File: config.mk
export PLATFORM = ihp-sg13g2
export DESIGN_NAME = bcd_countdown_core
export DESIGN_NICKNAME = d
export VERILOG_FILES = /design/src/rtl/egg_timer_pkg.sv /design/src/rtl/bcd_mmss_dec.sv /design/src/rtl/bcd_countdown_core.sv
export SDC_FILE = /design/constraint.sdc
export NUM_CORES = 1
export LEC_CHECK = 0
export ABC_AREA = 1
export BUFFER_PORTS_ARGS = -buffer_cell sg13g2_buf_2
export CAP_MARGIN = 30
export CORE_UTILIZATION = 44
export CTS_CLUSTER_DIAMETER = 50
export DETAILED_ROUTE_END_ITERATION = 8
export PLACE_DENSITY = 0.64
export REMOVE_ABC_BUFFERS = 1
export SLEW_MARGIN = 20
export SYNTH_ARGS = -nofsm -noshare
export SYNTH_HDL_FRONTEND = slang
export SYNTH_SLANG_ARGS = --single-unit
File: constraint.sdc
create_clock -name clk -period 2 [get_ports clk]
set_clock_uncertainty 0.15 [all_clocks]
set_input_delay 0.4 -clock clk [delete_from_list [all_inputs] [get_ports clk]]
set_output_delay 0.4 -clock clk [all_outputs]
set_load 0.05 [all_outputs]
File: src/rtl/egg_timer_pkg.sv
// Shared types and constants for the egg-timer countdown blocks.
package egg_timer_pkg;

    typedef enum logic [1:0] {
        IDLE  = 2'd0,
        RUN   = 2'd1,
        PAUSE = 2'd2,
        DONE  = 2'd3
    } state_t;

    typedef logic [3:0] bcd_t;

    localparam bcd_t SEC_TENS_MAX = 4'd5;
    localparam bcd_t DIGIT_MAX    = 4'd9;

    // Saturate a captured digit to its legal maximum.
    function automatic bcd_t bcd_clamp(input bcd_t d, input bcd_t lim);
        return (d > lim) ? lim : d;
    endfunction

endpackage

File: src/rtl/bcd_mmss_dec.sv
// Combinational MM:SS BCD decrement with borrow chain.
// 00:00 is returned unchanged; o_is_zero_next flags a 00:00 result.
module bcd_mmss_dec
    import egg_timer_pkg::*;
(
    input  logic [3:0] i_min_t,
    input  logic [3:0] i_min_u,
    input  logic [3:0] i_sec_t,
    input  logic [3:0] i_sec_u,
    output logic [3:0] o_min_t,
    output logic [3:0] o_min_u,
    output logic [3:0] o_sec_t,
    output logic [3:0] o_sec_u,
    output logic       o_is_zero_next
);

    // Borrow ripples from seconds units up to minutes tens.
    always_comb begin
        o_min_t = i_min_t;
        o_min_u = i_min_u;
        o_sec_t = i_sec_t;
        o_sec_u = i_sec_u;
        if (i_sec_u != 4'd0) begin
            o_sec_u = i_sec_u - 4'd1;
        end else if (i_sec_t != 4'd0) begin
            o_sec_u = DIGIT_MAX;
            o_sec_t = i_sec_t - 4'd1;
        end else if (i_min_u != 4'd0) begin
            o_sec_u = DIGIT_MAX;
            o_sec_t = SEC_TENS_MAX;
            o_min_u = i_min_u - 4'd1;
        end else if (i_min_t != 4'd0) begin
            o_sec_u = DIGIT_MAX;
            o_sec_t = SEC_TENS_MAX;
            o_min_u = DIGIT_MAX;
            o_min_t = i_min_t - 4'd1;
        end
    end

    assign o_is_zero_next = ({o_min_t, o_min_u, o_sec_t, o_sec_u} == 16'd0);

endmodule

File: src/rtl/bcd_countdown_core.sv
// Four-digit MM:SS BCD countdown engine with run/pause/done sequencing.
// Optional alarm blinker after expiry is built when ALARM_BLINK_EN is defined;
// otherwise alarm is tied low and no alarm counter exists.
module bcd_countdown_core
    import egg_timer_pkg::*;
#(
    parameter int TICKS_PER_SEC = 1,
    parameter int MAX_MIN_TENS  = 9,
    parameter int ALARM_SECS    = 10
) (
    input  logic       clk,
    input  logic       rst,
    input  logic       tick_in,
    input  logic       enable,
    input  logic       load,
    input  logic       start,
    input  logic [3:0] set_min_t,
    input  logic [3:0] set_min_u,
    input  logic [3:0] set_sec_t,
    input  logic [3:0] set_sec_u,
    output logic [3:0] min_tens,
    output logic [3:0] min_units,
    output logic [3:0] sec_tens,
    output logic [3:0] sec_units,
    output logic       running,
    output logic       count_done,
    output logic       done_pulse,
    output logic       alarm
);

    localparam int      PW         = (TICKS_PER_SEC > 1) ? $clog2(TICKS_PER_SEC) : 1;
    localparam logic [PW-1:0] PRESC_LAST = PW'(TICKS_PER_SEC - 1);
    localparam bcd_t    MIN_T_MAX  = bcd_t'(MAX_MIN_TENS);

    state_t        r_state;
    logic [PW-1:0] r_presc;
    logic [3:0]    r_min_t, r_min_u, r_sec_t, r_sec_u;
    logic          r_running, r_count_done, r_done_pulse;

    logic [3:0]    w_ld_min_t, w_ld_min_u, w_ld_sec_t, w_ld_sec_u;
    logic [3:0]    w_dec_min_t, w_dec_min_u, w_dec_sec_t, w_dec_sec_u;
    logic          w_dec_zero;
    logic          w_is_zero;
    logic          w_presc_wrap;
    logic [PW-1:0] w_presc_next;
    logic          w_run_dec;
    logic          w_enter_done;

    assign w_ld_min_t = bcd_clamp(set_min_t, MIN_T_MAX);
    assign w_ld_min_u = bcd_clamp(set_min_u, DIGIT_MAX);
    assign w_ld_sec_t = bcd_clamp(set_sec_t, SEC_TENS_MAX);
    assign w_ld_sec_u = bcd_clamp(set_sec_u, DIGIT_MAX);

    assign w_is_zero    = ({r_min_t, r_min_u, r_sec_t, r_sec_u} == 16'd0);
    assign w_presc_wrap = (r_presc == PRESC_LAST);
    assign w_presc_next = w_presc_wrap ? '0 : r_presc + PW'(1);

    // A second elapses only in an undisturbed RUN cycle (pause requests discard the tick).
    assign w_run_dec    = (r_state == RUN) && enable && !start && tick_in && w_presc_wrap;
    assign w_enter_done = w_run_dec && w_dec_zero;

    bcd_mmss_dec u_dec (
        .i_min_t        (r_min_t),
        .i_min_u        (r_min_u),
        .i_sec_t        (r_sec_t),
        .i_sec_u        (r_sec_u),
        .o_min_t        (w_dec_min_t),
        .o_min_u        (w_dec_min_u),
        .o_sec_t        (w_dec_sec_t),
        .o_sec_u        (w_dec_sec_u),
        .o_is_zero_next (w_dec_zero)
    );

    // Run/pause/done sequencing, digit storage, prescaler and registered status flags.
    always_ff @(posedge clk) begin
        if (rst) begin
            r_state      <= IDLE;
            r_presc      <= '0;
            r_min_t      <= 4'd0;
            r_min_u      <= 4'd0;
            r_sec_t      <= 4'd0;
            r_sec_u      <= 4'd0;
            r_running    <= 1'b0;
            r_count_done <= 1'b0;
            r_done_pulse <= 1'b0;
        end else begin
            r_done_pulse <= 1'b0;
            case (r_state)
                IDLE: begin
                    if (load) begin
                        r_min_t <= w_ld_min_t;
                        r_min_u <= w_ld_min_u;
                        r_sec_t <= w_ld_sec_t;
                        r_sec_u <= w_ld_sec_u;
                    end else if (start && enable && !w_is_zero) begin
                        r_state   <= RUN;
                        r_presc   <= '0;
                        r_running <= 1'b1;
                    end
                end
                RUN: begin
                    if (start || !enable) begin
                        r_state   <= PAUSE;
                        r_running <= 1'b0;
                    end else if (tick_in) begin
                        r_presc <= w_presc_next;
                        if (w_presc_wrap) begin
                            r_min_t <= w_dec_min_t;
                            r_min_u <= w_dec_min_u;
                            r_sec_t <= w_dec_sec_t;
                            r_sec_u <= w_dec_sec_u;
                            if (w_dec_zero) begin
                                r_state      <= DONE;
                                r_running    <= 1'b0;
                                r_count_done <= 1'b1;
                                r_done_pulse <= 1'b1;
                            end
                        end
                    end
                end
                PAUSE: begin
                    if (load) begin
                        r_state <= IDLE;
                        r_min_t <= w_ld_min_t;
                        r_min_u <= w_ld_min_u;
                        r_sec_t <= w_ld_sec_t;
                        r_sec_u <= w_ld_sec_u;
                    end else if (start && enable) begin
                        r_state   <= RUN;
                        r_running <= 1'b1;
                    end
                end
                DONE: begin
                    if (load) begin
                        r_state      <= IDLE;
                        r_count_done <= 1'b0;
                        r_min_t      <= w_ld_min_t;
                        r_min_u      <= w_ld_min_u;
                        r_sec_t      <= w_ld_sec_t;
                        r_sec_u      <= w_ld_sec_u;
                    end
                end
                default: begin
                    r_state <= IDLE;
                end
            endcase
        end
    end

    assign min_tens   = r_min_t;
    assign min_units  = r_min_u;
    assign sec_tens   = r_sec_t;
    assign sec_units  = r_sec_u;
    assign running    = r_running;
    assign count_done = r_count_done;
    assign done_pulse = r_done_pulse;

`ifdef ALARM_BLINK_EN
    localparam int AW = $clog2(ALARM_SECS + 1);

    logic          r_alarm;
    logic [AW-1:0] r_alarm_cnt;
    logic [PW-1:0] r_alarm_presc;

    // Blink: high on DONE entry, toggles each prescaled second for ALARM_SECS seconds, then low.
    always_ff @(posedge clk) begin
        if (rst || load) begin
            r_alarm       <= 1'b0;
            r_alarm_cnt   <= '0;
            r_alarm_presc <= '0;
        end else if (w_enter_done) begin
            r_alarm       <= 1'b1;
            r_alarm_cnt   <= AW'(ALARM_SECS);
            r_alarm_presc <= '0;
        end else if ((r_state == DONE) && (r_alarm_cnt != '0) && tick_in) begin
            if (r_alarm_presc == PRESC_LAST) begin
                r_alarm_presc <= '0;
                r_alarm_cnt   <= r_alarm_cnt - AW'(1);
                r_alarm       <= (r_alarm_cnt == AW'(1)) ? 1'b0 : ~r_alarm;
            end else begin
                r_alarm_presc <= r_alarm_presc + PW'(1);
            end
        end
    end

    assign alarm = r_alarm;
`else
    assign alarm = 1'b0;
`endif

endmodule
==> summary.txt, run 1 <==
largest net degree at the start of global routing = 9
Reg2Reg Launch Point = sec_units[1]
Required @ worst endpoint = 1930 ps
largest family of logic cells by synthesized area = simple AND/OR/NAND/NOR gates
post-layout instance area = 3542 um^2
setup violators final = 0
Critical Path End Type = flop
Synth area leaders = dfrbpq_1, nand2_1, a21oi_1
CTS H-tree lvls = 2
dominant cell type by area after synthesis = dfrbpq_1
max-slew violation count = 0
CTS tree = done
Least-Margin Pin Slew = 190.5 ps
number of diodes = 0
Root Driver = buf_4
Area Overhead vs Synth = 22.69%
RSZ-0062 raised after global routing = false
Filler cells = 416
maximum clock frequency = 548.8 MHz
sequential area share after synthesis = 35.64%
first-pass GRT wire length = 9921 um
clk sink count = 21
Die Y = 116 um
startpoint types = flop
DRC viols = 0
initial antenna violation count = 0
minimum clock period = 1822 ps
max-fanout violation count = 0
die span in x = 116 um
Final Hold Viols = 0
drt initial violations = 97
DP Area = 3431 um^2
Clk pin slew, worst setup/hold paths = 50 ps
Worst EP arrival = 1750 ps
Distinct cells, synth = 26
synthesized area = 2887 um^2
Final HPWL DP = 5050 um
IO Count = 42
Slew headroom = 92.40%
wire length per cell = 19.16 um
Synth Instances = 245
Compound-Gate Fraction of Synth Area = 19.36%
top-count cell post-synth = nand2_1
Core Rows = 21
Tcrit/Tclk final = 91.11%
top cell type's share of synthesized area = 35.64%
Crit Path Max Fanout = 8
max_cap viols = 0
status = completed
drt pass-1 iters = 4
Post-DRT Antenna Nets = 0
post-synthesis mux area share = 0%
Syn Area/Cell = 11.78 um^2
XOR/XNOR Fraction of Synth Area = 0.5028%
reg-to-reg endpoint = running
Tap Cells = 0
core box area = 6401 um^2
All-Layer GR Usage = 6.310%
Fin Hold WS = 158.6 ps
share of cells above drive strength 1 = 17.76%
post-CTS sizing = 0
Synth Register Bits = 21
nets@finish = 342
via count = 1678
IR Drop Worst-Case VDD = 8.017 mV
R2R cell count = 16
CTS Buffer Depth = 2
vias in the first global route = 1715
Clock Latency Late Sink = 190 ps
Worst Setup EP = running
Die ar. = 13460 um^2
Port Buffers = 40
Hold Path Class = reg2reg
simple-gate share of the synthesized area = 35.51%
PwrDens = 576.7 nW/um^2
CTS buffer count = 5
Post-synth top cells = nand2_1, inv_1, nor2_1
grt total ovfl = 0
R2R Setup Slk = 180 ps
Pleak = 184.1 nW
Util after Layout = 55.33%
Total Wirelength = 6149 um
crit path from = sec_units[1]
RePlAce Congestion = 0.4863
vias per cell = 5.227
Starting Density = 45.10%
Synth Flop Type = dfrbpq_1
Synthesis Warnings = 1
CP Class = reg2reg
==> kinds of logic after synthesis <==
kind of cell / Yosys count
simple gates: 125
compound gates: 55
buf+inv: 41
flops: 21
other cells: 2
xor+xnor: 1
==> sequential cells by signal, indices dropped and copies added (netlist names) <==
signal,cells
running,1
done_pulse,1
min_tens,4
min_units,4
sec_units,4
count_done,1
sec_tens,4
r_state,2
==> placed cells by master (no fill, tap or decap), types with 5 or more instances in the layout <==
master	count
nand2_1	44
buf_2	40
inv_1	36
nor2_1	32
a21oi_1	27
dfrbpq_1	21
tiehi	21
o21ai_1	15
nand3_1	14
buf_1	14
a221oi_1	8
nor3_1	7
nand2b_1	7
buf_4	6
nor2b_1	5
==> metrics by stage <==
stage / setup TNS, ps / setup slack (ps) / power, W / cells
2_1_floorplan: -201.5 / -56.42 / 0.001533 / 258
3_3_place_gp: 0 / 180.3 / 0.001830 / 311
3_5_place_dp: 0 / 125.9 / 0.001831 / 311
4_1_cts: 0 / 101.5 / 0.002035 / 319
5_1_grt: 0 / 10.42 / 0.002202 / 321
6_report: 0 / 177.7 / 0.002043 / 321
==> cell type report <==
cell class	instances	area, um^2	area share, %
clock buffers	5	72.58	2.049
clock inverters	3	16.33	0.4611
inverters	34	186.9	5.277
multi-input cells	181	1598	45.13
flip-flops and latches	21	1029	29.05
tie cells	22	159.7	4.508
repair buffers	55	479.0	13.52
==> worst min path at each step <==
stage | start | to | slack [ps] | depth (start not counted)
global route | count_done | count_done | 190 | 2
finish | count_done | count_done | 160 | 2
global placement | count_done | count_done | 150 | 2
CTS | count_done | count_done | 160 | 2
floorplan | r_state[0] | r_state[0] | 180 | 2
detailed placement | count_done | count_done | 150 | 2
==> power breakdown <==
group | switching, W | internal (W) | total (W)
combinational | 0.000699 | 0.000375 | 0.00107
sequential | 0.0000623 | 0.000710 | 0.000772
clock | 0.000100 | 0.0000967 | 0.000197
==> worst max-delay path: stages, from the launching register on <==
cell,delay (ps)
dfrbpq_1,230
nor2_2,110
nand3_1,90
buf_4,110
nor2_2,50
buf_1,170
nand2_2,90
inv_2,40
nor2_2,30
nor2_1,60
nand2_1,50
nor2_1,70
nand3_1,180
nand2_2,70
nand2_1,60
nand2b_1,50
nor2b_2,90
==> what timing repair did <==
item | in CTS | in global routing
endpoints found under the setup margin | 0 | 4
setup buffers | 0 | 2
hold buffers | 0 | 0
endpoints found under the hold margin | 0 | 0
==> layer usage <==
| layer | routed length [um] | share of wire [%] | global-route usage (%) | vias up |
|---|---|---|---|---|
| Metal1 | - | - | - | 950 |
| Metal2 | 3424 | 56 | 16.44 | 704 |
| Metal3 | 2581 | 42 | 9.687 | 22 |
| Metal4 | 139 | 2.3 | 0 | 2 |
| Metal5 | 3 | 0.049 | 0 | - |
Power figures use the tool's default switching activity.
==> run 2, diff against run 1 <==
--- a/config.mk
+++ b/config.mk
@@ -7,7 +7,7 @@
 export LEC_CHECK = 0
 export ABC_AREA = 1
 export BUFFER_PORTS_ARGS = -buffer_cell sg13g2_buf_2
-export CAP_MARGIN = 30
+export CAP_MARGIN = 40
 export CORE_UTILIZATION = 44
 export CTS_CLUSTER_DIAMETER = 50
 export DETAILED_ROUTE_END_ITERATION = 8
@@ -16,4 +16,5 @@
 export SLEW_MARGIN = 20
 export SYNTH_ARGS = -nofsm -noshare
 export SYNTH_HDL_FRONTEND = slang
+export SYNTH_HIERARCHICAL = 1
 export SYNTH_SLANG_ARGS = --single-unit
==> summary.txt, run 2 <==
sequential area share after synthesis = 34.43% (-1.2 points)
TNS Setup = 0 ps (unchanged)
largest stage delay on the critical path = 220 ps (about the same)
Final Hold Viols = 0 (unchanged)
minimum clock period = 1843 ps (+20.29 ps)
Filler cells = 422 (+1.4%)
Clk pin slew, worst setup/hold paths = 50 ps (about the same)
top-count cell post-synth = nand2_1
top cell type's share of synthesized area = 34.43% (-1.2 points)
cell family contributing the most delay on the critical path = simple AND/OR/NAND/NOR gates
largest net degree at the start of global routing = 9 (unchanged)
Worst EP arrival = 1770 ps (+20 ps)
Syn Area/Cell = 11.77 um^2 (-0.15%)
synthesized area = 2988 um^2 (+3.5%)
most common cell after layout, fill and taps aside = nand2_1
Synth Register Bits = 21 (unchanged)
Distinct cells, synth = 29 (+12%)
CTS H-tree lvls = 2 (unchanged)
Synth Instances = 254 (+3.7%)
Required @ worst endpoint = 1930 ps (about the same)
WL Metal2 = 3298 um (-3.7%)
Metal4 WL = 145 um (+4.3%)
share of cells above drive strength 1 = 20.06% (+2.3 points)
clk sink count = 21 (unchanged)
DRC viols = 0 (unchanged)
Critical Path End Type = flop
Core Rows = 21 (unchanged)
core box area = 6516 um^2 (+1.8%)
CP Class = reg2reg
Pleak = 186.3 nW (+1.2%)
drt pass-1 iters = 4 (unchanged)
cell breakdown of the critical path = nor2_2 -> nand3_1 -> nor2_2 -> nand3_1 -> nor2_2 -> nor2_1 -> nor2_1 -> nand2_1 -> nor2_1 -> nand2b_2 -> nand3_1 -> nand2b_1 -> nor2b_1
die span in x = 117.4 um (+1.2%)
number of diodes = 0 (unchanged)
nets@finish = 355 (+3.8%)
Post-synth top cells = nand2_1, nor2_1, a21oi_1, o21ai_1, inv_1
Synth Flop Type = dfrbpq_1
Crit Path Max Fanout = 6 (-2)
hold-fix buffers at CTS = 0 (unchanged)
Synth area leaders = dfrbpq_1, nand2_1, nor2_1
wire length per cell = 19.69 um (+2.8%)
status = completed
All-Layer GR Usage = 6.786% (+0.48 points)
maximum clock frequency = 542.7 MHz (-1.1%)
Clock Latency Late Sink = 200 ps (about the same)
Worst path slowest cell = dfrbpq_2
dominant cell type by area after synthesis = dfrbpq_1
IR Drop Worst-Case VDD = 3.656 mV (-54%)
DR top layer = Metal4
Starting Density = 45.86% (+0.77 points)
max-slew violation count = 0 (unchanged)
drt initial violations = 72 (-26%)
PwrDens = 366.9 nW/um^2 (-36%)
Die ar. = 13790 um^2 (+2.4%)
post-layout instance area = 3671 um^2 (+3.6%)
CTS buffer count = 5 (unchanged)
DP Area = 3531 um^2 (+2.9%)
Root Driver = buf_4
Slew headroom = 92.69% (+0.29 points)
Port Buffers = 40 (unchanged)
vias in the first global route = 1833 (+6.9%)
CTS tree = done
Buffers & Inverters on Critical Path = 0 (-3)
Tcrit/Tclk final = 92.13% (+1.0 points)
max_cap viols = 0 (unchanged)
grt total ovfl = 0 (unchanged)
Least-Margin Pin Slew = 183.3 ps (-7.166 ps)
CTS Buffer Depth = 2 (unchanged)
IO Count = 42 (unchanged)
Final HPWL DP = 5327 um (+5.5%)
max-fanout violation count = 0 (unchanged)
setup violators final = 0 (unchanged)
RSZ-0062 raised after global routing = false
WL Metal3 = 3133 um (+21%)
Synthesis Warnings = 4 (+3)
Area Overhead vs Synth = 22.83%
Hold Path Class = reg2reg
RePlAce Congestion = 0.4897 (+0.70%)
Tap Cells = 0 (unchanged)
power consumption = 0.001347 W (-34%)
commonest non-fill, non-tap cells in the layout = nand2_1, buf_2, nor2_1
first-pass GRT wire length = 10560 um (+6.5%)
vias per cell = 5.323 (+1.8%)
startpoint types = flop
Total Wirelength = 6577 um (+7.0%)
initial antenna violation count = 0 (unchanged)
Post-DRT Antenna Nets = 0 (unchanged)
Die Y = 117.4 um (+1.2%)
via count = 1778 (+6.0%)
[run 2: changes by cell type in the layout (fill, tap and decap cells not counted), moves of 5 or more]
cell      change
o21ai_1      +14
a221oi_1      -6
inv_1         -6
buf_1         +5
[run 2: cells by family after synthesis]
group,share of synthesized area [%]
buffers and inverters,8.501
AO/OA/AOI/OAI,20.22
AND/OR/NAND/NOR,35.40
other,0.4857
XOR/XNOR,0.9715
flip-flops,34.43
[run 2: power by group]
group / switching [W] / internal (W)
Sequential: 0.0000329 / 0.000626
Clock: 0.000111 / 0.0000970
Combinational: 0.000313 / 0.000167
Total: 0.000457 / 0.000890
[run 2: layout make-up]
type | count | area (um^2) | area share (%)
Clock buffer | 5 | 72.58 | 1.977
Clock inverter | 3 | 16.33 | 0.4449
Inverter | 30 | 179.6 | 4.894
Multi-Input combinational cell | 194 | 1707 | 46.52
Sequential cell | 21 | 1034 | 28.18
Tie cell | 22 | 159.7 | 4.350
Timing Repair Buffer | 59 | 500.8 | 13.64
[run 2: worst paths after layout]
check,start,endpoint,slack (ps),cells past startpoint
max,sec_units[0],running,160,13
min,count_done,count_done,150,2
max reg2reg,sec_units[0],running,160,13
min reg2reg,count_done,count_done,150,2
[run 2: worst register-to-register path, delay by kind of cell, from the launching register on]
kind | cells | stage delay [ps]
AND/OR/NAND/NOR | 13 | 1350
flip-flops | 1 | 220
[run 2: routing by layer]
metal	vias to the layer above	global-route usage [%]
Metal2	765	15.71
Metal5	-	0
Metal4	0	0
Metal1	980	-
Metal3	33	11.87
[run 2: repair_timing]
| item | CTS | global route |
|---|---|---|
| endpoints found under the setup margin | 0 | 3 |
| setup buffers | 0 | 4 |
| gates resized for setup | 0 | 7 |
[run 2: stage by stage]
stage	utilization [%]	std cells	hold slack, ps	setup WS, ps
2_1_floorplan	-	267	220.3	234.3
3_3_place_gp	54.19	322	143.2	157.1
3_5_place_dp	54.19	322	147.7	144.5
4_1_cts	55.56	330	161.0	107.5
5_1_grt	56.34	334	194.5	21.29
6_report	56.34	334	154.0	157.4
==> run 3, diff against run 2 <==
--- a/config.mk
+++ b/config.mk
@@ -5,7 +5,6 @@
 export SDC_FILE = /design/constraint.sdc
 export NUM_CORES = 1
 export LEC_CHECK = 0
-export ABC_AREA = 1
 export BUFFER_PORTS_ARGS = -buffer_cell sg13g2_buf_2
 export CAP_MARGIN = 40
 export CORE_UTILIZATION = 44
==> summary.txt, run 3 <==
Synth area leaders = dfrbpq_1, nor2_1, a21oi_1
sequential area share after synthesis = 35.28% (+0.86 points)
CP Class = reg2reg
number of diodes = 0 (unchanged)
Area Overhead vs Synth = 30.68%
cell breakdown of the critical path = nor4_2 -> buf_2 -> nand4_1 -> nand2_2 -> nand4_1 -> nor4_2 -> and2_1 -> o21ai_1 -> a221oi_1 -> buf_2 -> nand3_1 -> a21oi_1
Synth Flop Type = dfrbpq_1
Tcrit/Tclk final = 99.93% (+7.8 points)
Critical Path End Type = flop
Worst EP arrival = 1910 ps (+140 ps)
power consumption = 0.001803 W (+34%)
Final HPWL DP = 5422 um (+1.8%)
top cell type's share of synthesized area = 35.28% (+0.86 points)
Clock Latency Late Sink = 190 ps (about the same)
wire length per cell = 21.43 um (+8.8%)
Seq pwr share = 39.5% (-9.4 points)
DRC viols = 0 (unchanged)
CTS tree = done
vias in the first global route = 1803 (-1.6%)
setup violators final = 0 (unchanged)
max-fanout violation count = 0 (unchanged)
Root Driver = buf_4
max_cap viols = 0 (unchanged)
clk sink count = 21 (unchanged)
Total Wirelength = 6857 um (+4.3%)
largest net degree at the start of global routing = 9 (unchanged)
TNS Setup = 0 ps (unchanged)
Fin Hold WS = 153.3 ps (-0.6900 ps)
CTS Buffer Depth = 2 (unchanged)
commonest non-fill, non-tap cells in the layout = buf_2, buf_1, nor2_1
IR Drop Worst-Case VDD = 5.206 mV (+42%)
startpoint types = flop
Comb pwr share = 49.6% (+14 points)
cell family contributing the most delay on the critical path = simple AND/OR/NAND/NOR gates
status = completed
Buffers & Inverters on Critical Path = 2 (+2)
Non-Filler Instances = 320 (-4.2%)
IO Count = 42 (unchanged)
Required @ worst endpoint = 1910 ps (-20 ps)
nets@finish = 341 (-3.9%)
Starting Density = 45.28% (-0.58 points)
initial antenna violation count = 0 (unchanged)
Distinct cells, synth = 32 (+10%)
crit path from = sec_units[3]
sw power = 0.0006756 W (+48%)
maximum clock frequency = 500.3 MHz (-7.8%)
Clk pin slew, worst setup/hold paths = 50 ps (about the same)
Slew headroom = 89.37% (-3.3 points)
sw frac = 37.47% (+3.5 points)
top-count cell post-synth = nor2_1
first-pass GRT wire length = 10890 um (+3.1%)
Synthesis Warnings = 4 (unchanged)
Die Y = 116.4 um (-0.86%)
drt initial violations = 72 (unchanged)
Metal4 WL = 136 um (-6.2%)
Crit Path Max Fanout = 4 (-2)
RePlAce Congestion = 0.5003 (+2.2%)
synthesized area = 2916 um^2 (-2.4%)
die span in x = 116.4 um (-0.86%)
most common cell after layout, fill and taps aside = buf_2
via count = 1826 (+2.7%)
Tap Cells = 0 (unchanged)
Die ar. = 13550 um^2 (-1.7%)
Post-DRT Antenna Nets = 0 (unchanged)
dominant cell type by area after synthesis = dfrbpq_1
share of cells above drive strength 1 = 22.50% (+2.4 points)
WL Metal3 = 2940 um (-6.2%)
Post-synth top cells = nor2_1, a21oi_1, dfrbpq_1
drt pass-1 iters = 4 (unchanged)
Worst Setup EP = count_done
R2R cell count = 12 (-1)
Core Rows = 21 (unchanged)
WL Metal2 = 3779 um (+15%)
Clock power frac = 10.9% (-4.6 points)
hold-fix buffers at CTS = 0 (unchanged)
grt total ovfl = 0 (unchanged)
reg-to-reg endpoint = count_done
RSZ-0062 raised after global routing = true
Worst path slowest cell = dfrbpq_2
Synth Instances = 217 (-15%)
CTS H-tree lvls = 2 (unchanged)
Pleak = 176.7 nW (-5.2%)
minimum clock period = 1999 ps (+156.1 ps)
core box area = 6439 um^2 (-1.2%)
R2R Setup Slk = 1 ps (-160 ps)
Reg2Reg Launch Point = sec_units[3]
Syn Area/Cell = 13.44 um^2 (+14%)
Hold Path Class = reg2reg
WP depth = 12 (-1)
placed insts = 303 (-5.9%)
All-Layer GR Usage = 6.945% (+0.16 points)
vias per cell = 5.706 (+7.2%)
PwrDens = 473.2 nW/um^2 (+29%)
Final Hold Viols = 0 (unchanged)
Util after Layout = 59.17% (+2.8 points)
largest stage delay on the critical path = 210 ps (about the same)
max-slew violation count = 0 (unchanged)
Port Buffers = 40 (unchanged)
design internal power = 0.001127 W (+27%)
Least-Margin Pin Slew = 266.6 ps (+83.25 ps)
Synth Register Bits = 21 (unchanged)
CTS buffer count = 5 (unchanged)
[run 3: worst min-delay path by stage]
stage,from,slack (ps),cells after the start,to
after global routing,count_done,170,2,count_done
final,count_done,150,2,count_done
after CTS,count_done,160,2,count_done
after floorplan,r_state[0],220,2,r_state[0]
after detailed placement,count_done,140,2,count_done
after global placement,count_done,140,2,count_done
[run 3: worst register-to-register path: stages (launching register included)]
cell,delay [ps]
dfrbpq_2,210
nor4_2,200
buf_2,140
nand4_1,160
nand2_2,70
nand4_1,130
nor4_2,120
and2_1,120
o21ai_1,70
a221oi_1,190
buf_2,140
nand3_1,110
a21oi_1,80
[run 3: per-stage QoR]
stage | setup WS, ps | instance area (um^2)
after global placement | 99.32 | 3602
after floorplan | -120.1 | 2981
after detailed placement | 39.67 | 3602
after global routing | -129.8 | 3810
final | 1.300 | 3810
after CTS | 22.82 | 3690
[run 3: cell families (layout without fill, tap and decap cells)]
family,Yosys count,in the layout,share of synthesized area (%)
flops,21,21,35.28
other cells,2,22,0.4978
buf+inv,18,101,4.418
simple gates,120,120,38.64
mux,6,6,3.734
xor+xnor,1,1,0.4978
compound gates,49,49,16.93
[run 3: final cells by class]
type,count,area [um^2]
clock inverter,3,16.33
clock buffer,5,72.58
multi-input combinational,176,1765
tie,22,159.7
timing repair buffer,84,713.1
fill,393,2629
inverter,9,48.99
sequential,21,1034
[run 3: power by group through the flow]
stage / Sequential, W / Combinational, W / Clock, W
floorplan: 0.000830 / 0.000457 / 0
global placement: 0.000713 / 0.000841 / 0
detailed placement: 0.000715 / 0.000841 / 0
CTS: 0.000708 / 0.000844 / 0.000202
global route: 0.000720 / 0.000999 / 0.000214
finish: 0.000712 / 0.000895 / 0.000196
[run 3: per-layer routing]
layer	track usage [%]	part of all wire, %	vias up
Metal1	-	-	976
Metal2	18.31	55	812
Metal3	10.51	43	38
Metal4	0	2.0	0
Metal5	0	0	-
[run 3: timing repair]
action                     in CTS  in global routing
setup buffers                   0                  9
gates resized for setup         0                 15
setup endpoints to repair       0                  4
